$ cat src/rtl/shift_accum_if.sv
// shift_accum_if: bundles the sample input stream, the flush request, the
// sum output stream and a debug view of the controller state.
//
// Handshake rule (both streams): a transfer happens on a rising clk edge
// where valid && ready are both 1. A producer holding valid=1 keeps its
// payload stable until the transfer. ready may depend combinationally on
// the consumer's own inputs, but never on the same stream's valid.
//
//   in_data / in_valid / in_ready : sample stream into the accumulator
//   flush                         : single-cycle request to emit a partial group
//   out_sum / out_cnt / out_valid / out_ready : group result stream
//   dbg_state                     : 1 while a flush is pending
//
// Modports: master = the environment around the block, slave = shift_accum.
interface shift_accum_if #(
   parameter int DATA_W = 8,
   parameter int SUM_W  = 10,
   parameter int CNT_W  = 3
);
   logic [DATA_W-1:0] in_data;
   logic              in_valid;
   logic              in_ready;
   logic              flush;
   logic [SUM_W-1:0]  out_sum;
   logic [CNT_W-1:0]  out_cnt;
   logic              out_valid;
   logic              out_ready;
   logic              dbg_state;

   modport master (
      output in_data, in_valid, flush, out_ready,
      input  in_ready, out_sum, out_cnt, out_valid, dbg_state
   );

   modport slave (
      input  in_data, in_valid, flush, out_ready,
      output in_ready, out_sum, out_cnt, out_valid, dbg_state
   );
endinterface

$ cat src/rtl/shift_accum.sv
// shift_accum: sums groups of COUNT unsigned samples and presents each sum
// with its sample count through a single output holding register, so the
// next group can accumulate while the current result waits on a stalled
// consumer. A flush pulse emits the partial group early.
//
// Ports:
//   clk : rising-edge clock
//   rst : asynchronous, active-high reset
//   bus : shift_accum_if.slave (sample stream, flush, result stream, debug)
//
// Sums wrap modulo 2^SUM_W.
module shift_accum #(
   parameter int DATA_W = 8,
   parameter int COUNT  = 4,
   parameter int SUM_W  = 10,
   parameter int CNT_W  = 3
) (
   input logic         clk,
   input logic         rst,
   shift_accum_if.slave bus
);
   typedef enum logic {
      S_ACCUM = 1'b0,   // accepting samples
      S_FLUSH = 1'b1    // partial group waiting for the output register
   } state_t;

   localparam logic [CNT_W-1:0] LAST = CNT_W'(COUNT - 1);
   localparam logic [CNT_W-1:0] FULL = CNT_W'(COUNT);

   state_t            state, state_nxt;
   logic [SUM_W-1:0]  acc;
   logic [CNT_W-1:0]  cnt;
   logic [SUM_W-1:0]  out_sum_r;
   logic [CNT_W-1:0]  out_cnt_r;
   logic              out_valid_r;

   logic              out_free;
   logic              at_last;
   logic              take;
   logic              in_ready_c;
   logic              accept;
   logic              complete;
   logic              load_part;
   logic [SUM_W-1:0]  in_ext;

   assign in_ext   = {{(SUM_W-DATA_W){1'b0}}, bus.in_data};
   // The holding register can take a new value this cycle if it is empty
   // or being emptied by the consumer right now.
   assign out_free = !out_valid_r || bus.out_ready;
   assign at_last  = (cnt == LAST);
   assign take     = out_valid_r && bus.out_ready;

   always_ff @(posedge clk or posedge rst) begin
      if (rst) state <= S_ACCUM;
      else     state <= state_nxt;
   end

   always_comb begin
      state_nxt  = state;
      in_ready_c = 1'b0;
      load_part  = 1'b0;
      case (state)
         S_ACCUM: begin
            // The group-completing sample needs the holding register free.
            in_ready_c = !(at_last && !out_free);
            // Arm only if there is something to emit after this cycle's
            // accept and that accept does not already close a full group.
            if (bus.flush &&
                ((cnt != '0) || (bus.in_valid && in_ready_c)) &&
                !(bus.in_valid && in_ready_c && at_last))
               state_nxt = S_FLUSH;
         end
         S_FLUSH: begin
            if (out_free) begin
               load_part = 1'b1;
               state_nxt = S_ACCUM;
            end
         end
         default: state_nxt = S_ACCUM;
      endcase
   end

   assign accept   = bus.in_valid && in_ready_c;
   assign complete = accept && at_last;

   always_ff @(posedge clk or posedge rst) begin
      if (rst) begin
         acc         <= '0;
         cnt         <= '0;
         out_sum_r   <= '0;
         out_cnt_r   <= '0;
         out_valid_r <= 1'b0;
      end else begin
         if (complete || load_part) begin
            acc <= '0;
            cnt <= '0;
         end else if (accept) begin
            acc <= acc + in_ext;
            cnt <= cnt + CNT_W'(1);
         end

         // A load overrides a same-cycle take, keeping back-to-back groups
         // at full rate.
         if (complete) begin
            out_sum_r   <= acc + in_ext;
            out_cnt_r   <= FULL;
            out_valid_r <= 1'b1;
         end else if (load_part) begin
            out_sum_r   <= acc;
            out_cnt_r   <= cnt;
            out_valid_r <= 1'b1;
         end else if (take) begin
            out_valid_r <= 1'b0;
         end
      end
   end

   assign bus.in_ready  = in_ready_c;
   assign bus.out_sum   = out_sum_r;
   assign bus.out_cnt   = out_cnt_r;
   assign bus.out_valid = out_valid_r;
   assign bus.dbg_state = (state == S_FLUSH);
endmodule

$ cat src/flat_wrapper.sv
// flat-port wrapper written by rule: the top's interface ports become plain ports
module shift_accum_flat 
#(
   parameter int DATA_W = 8,
   parameter int COUNT  = 4,
   parameter int SUM_W  = 10,
   parameter int CNT_W  = 3
)
  (clk, rst, bus_in_data, bus_in_valid, bus_flush, bus_out_ready, bus_in_ready, bus_out_sum, bus_out_cnt, bus_out_valid, bus_dbg_state);
  shift_accum_if #(.DATA_W(DATA_W), .SUM_W(SUM_W), .CNT_W(CNT_W)) bus_i ();
  input logic clk;
  input logic rst;
  input wire logic [$bits(bus_i.in_data)-1:0] bus_in_data;
  input wire logic [$bits(bus_i.in_valid)-1:0] bus_in_valid;
  input wire logic [$bits(bus_i.flush)-1:0] bus_flush;
  input wire logic [$bits(bus_i.out_ready)-1:0] bus_out_ready;
  output wire logic [$bits(bus_i.in_ready)-1:0] bus_in_ready;
  output wire logic [$bits(bus_i.out_sum)-1:0] bus_out_sum;
  output wire logic [$bits(bus_i.out_cnt)-1:0] bus_out_cnt;
  output wire logic [$bits(bus_i.out_valid)-1:0] bus_out_valid;
  output wire logic [$bits(bus_i.dbg_state)-1:0] bus_dbg_state;
  assign bus_i.in_data = bus_in_data;
  assign bus_i.in_valid = bus_in_valid;
  assign bus_i.flush = bus_flush;
  assign bus_i.out_ready = bus_out_ready;
  assign bus_in_ready = bus_i.in_ready;
  assign bus_out_sum = bus_i.out_sum;
  assign bus_out_cnt = bus_i.out_cnt;
  assign bus_out_valid = bus_i.out_valid;
  assign bus_dbg_state = bus_i.dbg_state;
  shift_accum #(.DATA_W(DATA_W), .COUNT(COUNT), .SUM_W(SUM_W), .CNT_W(CNT_W)) u_core (.clk(clk), .rst(rst), .bus(bus_i));
endmodule
$ cat config.mk
export PLATFORM = ihp-sg13g2
export DESIGN_NAME = shift_accum_flat
export DESIGN_NICKNAME = d
export VERILOG_FILES = /design/src/rtl/shift_accum_if.sv /design/src/rtl/shift_accum.sv /design/src/flat_wrapper.sv
export SDC_FILE = /design/constraint.sdc
export NUM_CORES = 1
export LEC_CHECK = 0
export ABC_CLOCK_PERIOD_IN_PS = 1200
export BUFFER_PORTS_ARGS = -buffer_cell sg13g2_buf_2
export CAP_MARGIN = 5
export CORE_UTILIZATION = 45
export DETAILED_ROUTE_END_ITERATION = 16
export GPL_TIMING_DRIVEN = 1
export PLACE_DENSITY_LB_ADDON = 0.08
export RECOVER_POWER = 25
export SYNTH_ARGS = -nofsm -noshare
export SYNTH_HDL_FRONTEND = slang
export SYNTH_SLANG_ARGS = --single-unit
$ cat constraint.sdc
create_clock -name clk -period 1.2 [get_ports clk]
set_input_delay 0.06 -clock clk [delete_from_list [all_inputs] [get_ports clk]]
set_output_delay 0.06 -clock clk [all_outputs]
set_load 0.01 [all_outputs]
Word-level counts from Yosys, hierarchy flattened
Index checks and enable logic that the tools add are counted.

storage, ports and cells
  flip-flop bits (word level) = 28
  input bits = 13
  output and inout port bits = 16
  word-level logic and storage cells = 46

operators by class
  add/subtract/negate cells = 2
  eq/ne operators = 1
  mux-type cells = 17
  bitwise operators = 1
  reductions and logical operators = 19

operators by type and width
  kind                                            number
  two-way mux 10 bit                              4
  two-way mux 3 bit                               4
  adder 10 x 8 -> 10 bit                          1
  logical AND 1 bit                               8
  two-way mux 1 bit                               8
  nonzero test 3 bit                              2
  zero test 1 bit                                 4
  nonzero test 2 bit                              2
  adder 3 x 1 -> 3 bit (second input constant)    1
  == test 3 x 2 -> 1 bit (second input constant)  1
  logical OR 1 bit                                3
  one-hot mux 1 bit (2 select lines)              1
  NOT 1 bit                                       1

Longest topological paths before layout
  word-level depth = 11
  depth in mapped cells = 8
  mapped depth without buffers = 7

Least setup slack after synthesis
OpenSTA, ideal clock, no wires.

  kind = flip-flop to flip-flop
  from = register u_core.acc[0]
  to = register u_core.acc[7]
  library setup time = 0.124 ns
  data arrival time = 1.146 ns
  required time = 1.076 ns
  setup slack = -0.070 ns
  cell stages (with the launch flop) = 8
  buffers on the path = 0
  clock period less this slack = 1.270 ns
  path through = dfrbpq_1 > a22oi_1 > a221oi_1 > or3_1 > a221oi_1 > nor2_1 > or4_1 > nand4_1

on the way
  longest elaborated chain between the ends = 3

RTL lines
  item                      line               RTL
  start: declaration        shift_accum.sv:31  logic [SUM_W-1:0] acc;
  start signal: assignment  shift_accum.sv:98  acc <= acc + in_ext;
  adder 10 x 8 -> 10 bit    shift_accum.sv:98
  two-way mux 10 bit        shift_accum.sv:97  end else if (accept) begin
  two-way mux 10 bit        shift_accum.sv:94  if (complete || load_part) begin

Every way passes these cells. The select of a mux whose other input is x is not followed.
A chain may end at the register's enable or synchronous reset.

Worst setup path in the final report
  from = register u_core.acc[1]
  to = register u_core.out_sum_r[8], in the netlist u_core.bus.out_sum[8]

on the way
  longest elaborated chain between the ends = 2

RTL lines
  item                    line                RTL
  adder 10 x 8 -> 10 bit  shift_accum.sv:105  out_sum_r <= acc + in_ext;
  two-way mux 10 bit      shift_accum.sv:104  if (complete) begin
  end signal: assignment  shift_accum.sv:105
  end: declaration        shift_accum.sv:33   logic [SUM_W-1:0] out_sum_r;

Every way passes these cells.

==> impl_results.md <==
- Post-route ant nets: 0
- ANT cells: 0
- CTS sink count: 28
- Failing checks: negative setup slack
- H-tree lvl count: 2
- Max-fanout violation count: 0
- Max-slew violations: 0
- Critical path arrival: 1420 ps
- Pre-CTS setup slack: -140 ps
- Fin util: 0.567
- Core area: ~7100 um2
- Placed Instance Area: ~3800 um2
- CP Data Required Time: about 1300 ps
- Post-synthesis sequential area ratio: 0.410
- Placed cells: between 200 and 300
- Final period utilization: 1.12
- IO Port Bufs: 28
- Kind of launch point of the worst setup path: flip-flop
- Tapcells: 0
- Root Buffer: buf_4
- Final setup margin: -139 ps
- Die H: roughly 120 um
- Min Clock Period, post-route: about 1300 ps
- CP cell instances: inv_1 > a221oi_1 > or3_1 > a221oi_1 > buf_2 > nor3_2 > mux2_1 > o21ai_1
- Area delta synth->final: 21.0%
- Die footprint: ~15000 um2
- Hpwl dp: 5420 um
- Synth area leaders: dfrbpq_1, o21ai_1, nand2_1, nand3_1, nor2_1
- Synth Net Count: approximately 250
- CTS buffer count: 5
- Avg Inst Size Synth: about 14 um2
- Worst Path Class, Setup: reg -> reg
- Worst clock skew: between 6 and 7 ps
- Synthesized cell area: about 3300 um2
- Non-Filler Instances: around 310
- Drt total wl: 7190 um
- RSZ-0062 raised after global routing: yes
- Initial antenna violation count: 0
- Die width: 121 um
- CTS tree: built
- Clk Latency, worst-skew pair: approximately 200 ps
- Synth warnings: 1
- Share of the synthesized area in the top cell type: 0.410
- Router iterations before antenna repair: 4
- Max_slew headroom: 0.893
- Most numerous cell on the critical path: a221oi_1
- Leakage Power: 0.207 uW
- Crit path max fanout: 5
- CP max stage cell: a221oi_1
- Average wire per standard cell: around 23 um
- Number of global-route vias before repair: 1903
- Initial Util: 0.469
- Fin area: roughly 4100 um2
- Crit end category: flip-flop
- Max Cap Violations: 0
- Share of layout cells above drive strength 1: 0.182
- Worst VDD drop: about 0.0063 V
- Vias: around 1.9k
- All-Layer GR Usage: 0.0695
- Worst path buffer plus inverter count: 2
- Largest net degree at the start of global routing: 9
- Final setup fails: 9
- Layout net count: around 330
- FF-to-FF setup slack: -140 ps
- Drt via density: approximately 6.2
- Power, Total: slightly above 4000 uW
- Num rows: 22
- Post-synthesis cell type count: 30
- # IOs: 29
- Clk pin slew, worst setup/hold paths: 60 ps
- Hold Vio Cnt, Final: 0
- CTS Hold Buffers Added: 0
- Synth area leader: dfrbpq_1
- Power Density: between 1000 and 1500 nW/um2
- Fmax: 0.747 GHz
- Hold WC Path Type: in -> reg
- Post-route DRC: 0
- First-iteration detailed-routing DRC count: 118
- Syn Inst Count: 234
- #FFs+latches synth: 28
- CP top delay family: compound AO/OA/AOI/OAI gates
- First-pass GRT wire length: around 11000 um
- Outcome: complete, but fails checks
- Global placement routability congestion: 0.455
- Longest Clk Path Bufs: 2
- GRT overflow: 0
- Slew at the pin closest to its max-slew limit: between 200 and 300 ps
- CP max stage delay: between 200 and 250 ps
[final timing paths]
path,start,end,cells after the start
setup / recovery,u_core.acc[1]$_DFFE_PP0P_,u_core.bus.out_sum[8]$_DFFE_PP0P_,8
hold / removal,bus_flush,u_core.bus.dbg_state$_DFF_PP0_,3
setup reg to reg,u_core.acc[1]$_DFFE_PP0P_,u_core.bus.out_sum[8]$_DFFE_PP0P_,8
hold reg to reg,u_core.bus.out_sum[0]$_DFFE_PP0P_,u_core.bus.out_sum[0]$_DFFE_PP0P_,2
max in group asynchronous,rst,u_core.bus.out_sum[6]$_DFFE_PP0P_,3
min in group asynchronous,rst,u_core.bus.out_sum[0]$_DFFE_PP0P_,2
[placed cells by master, fill, tap and decap left out, types with 3 or more instances in the layout]
cell type,count
a21oi_1,12
nand3_1,19
or3_1,3
nand2_2,3
a21o_1,5
nand4_1,5
nor3_1,7
nand2_1,23
dfrbpq_1,24
nor4_1,3
inv_1,21
nor2_1,21
o21ai_1,24
xnor2_1,10
buf_4,6
nor3_2,3
nand2b_1,6
a22oi_1,8
buf_2,34
a221oi_1,9
dfrbpq_2,4
buf_1,46
[cell usage after synthesis (all sizes together)]
cell type	instances
dfrbpq	28
nor2b	2
inv	21
and2	2
mux2	1
nand2b	6
and4	2
a21o	5
nor4	4
or3	4
nand3b	1
nand2	26
nor2	22
and3	1
nor3	10
xnor2	10
nand3	19
xor2	1
a221oi	9
buf	8
or4	1
a22oi	8
nand4	5
a21oi	14
o21ai	24
[per-layer routing]
metal   GRT usage  vias to the layer above  wire length, um  part of all wire
Metal1          -                     1016                -                 -
Metal4          0                        0              236             0.033
Metal2      0.168                      873             3620              0.50
Metal3      0.116                       48             3330              0.46
Metal5          0                        -                0                 0
[cell families (layout without fill, tap and decap cells)]
family	Yosys count	count (layout)	share of synthesized area
AO/OA/AOI/OAI	60	60	0.187
XOR/XNOR	11	11	0.0477
buffers and inverters	29	109	0.0699
flip-flops	28	28	0.410
multiplexers	1	1	0.00542
AND/OR/NAND/NOR	105	105	0.281
[sequential cells by signal, indices dropped and copies added (netlist names)]
register and count:
u_core.bus.out_cnt 3, u_core.bus.out_sum 10, u_core.acc 10, u_core.cnt 3, u_core.bus.out_valid 1, u_core.bus.dbg_state 1
[final cells by class]
cell class / instances / area (um2)
clock buffers: 8 / 94.3
inverters: 21 / 114
flip-flops and latches: 28 / 1380
fillers: 428 / 3090
repair buffers: 80 / 682
multi-input cells: 177 / 1780
[timing repair]
item                                    CTS  global route
endpoints found under the setup margin   12            18
setup buffers                             4             4
gates resized for setup                   9             7
pin swaps                                 7            18
[worst reg2reg max path, stage by stage (launching register included)]
cell	delay, ps
dfrbpq_2	200
inv_1	50
a221oi_1	220
or3_1	150
a221oi_1	70
buf_2	120
nor3_2	140
mux2_1	200
o21ai_1	70
[power breakdown]
part | total (uW) | switching, uW | internal (uW)
Clock | 395 | 212 | 183
Sequential | 1970 | 162 | 1810
Combinational | 1720 | 979 | 737
[per-stage QoR]
stage / hold WS (ps) / setup TNS (ps)
finish: 42.0 / -932
detailed placement: 257 / -558
global placement: 251 / -285
floorplan: 165 / -257
global route: 42.3 / -2160
CTS: 36.6 / -544
Power figures use the tool's default switching activity.
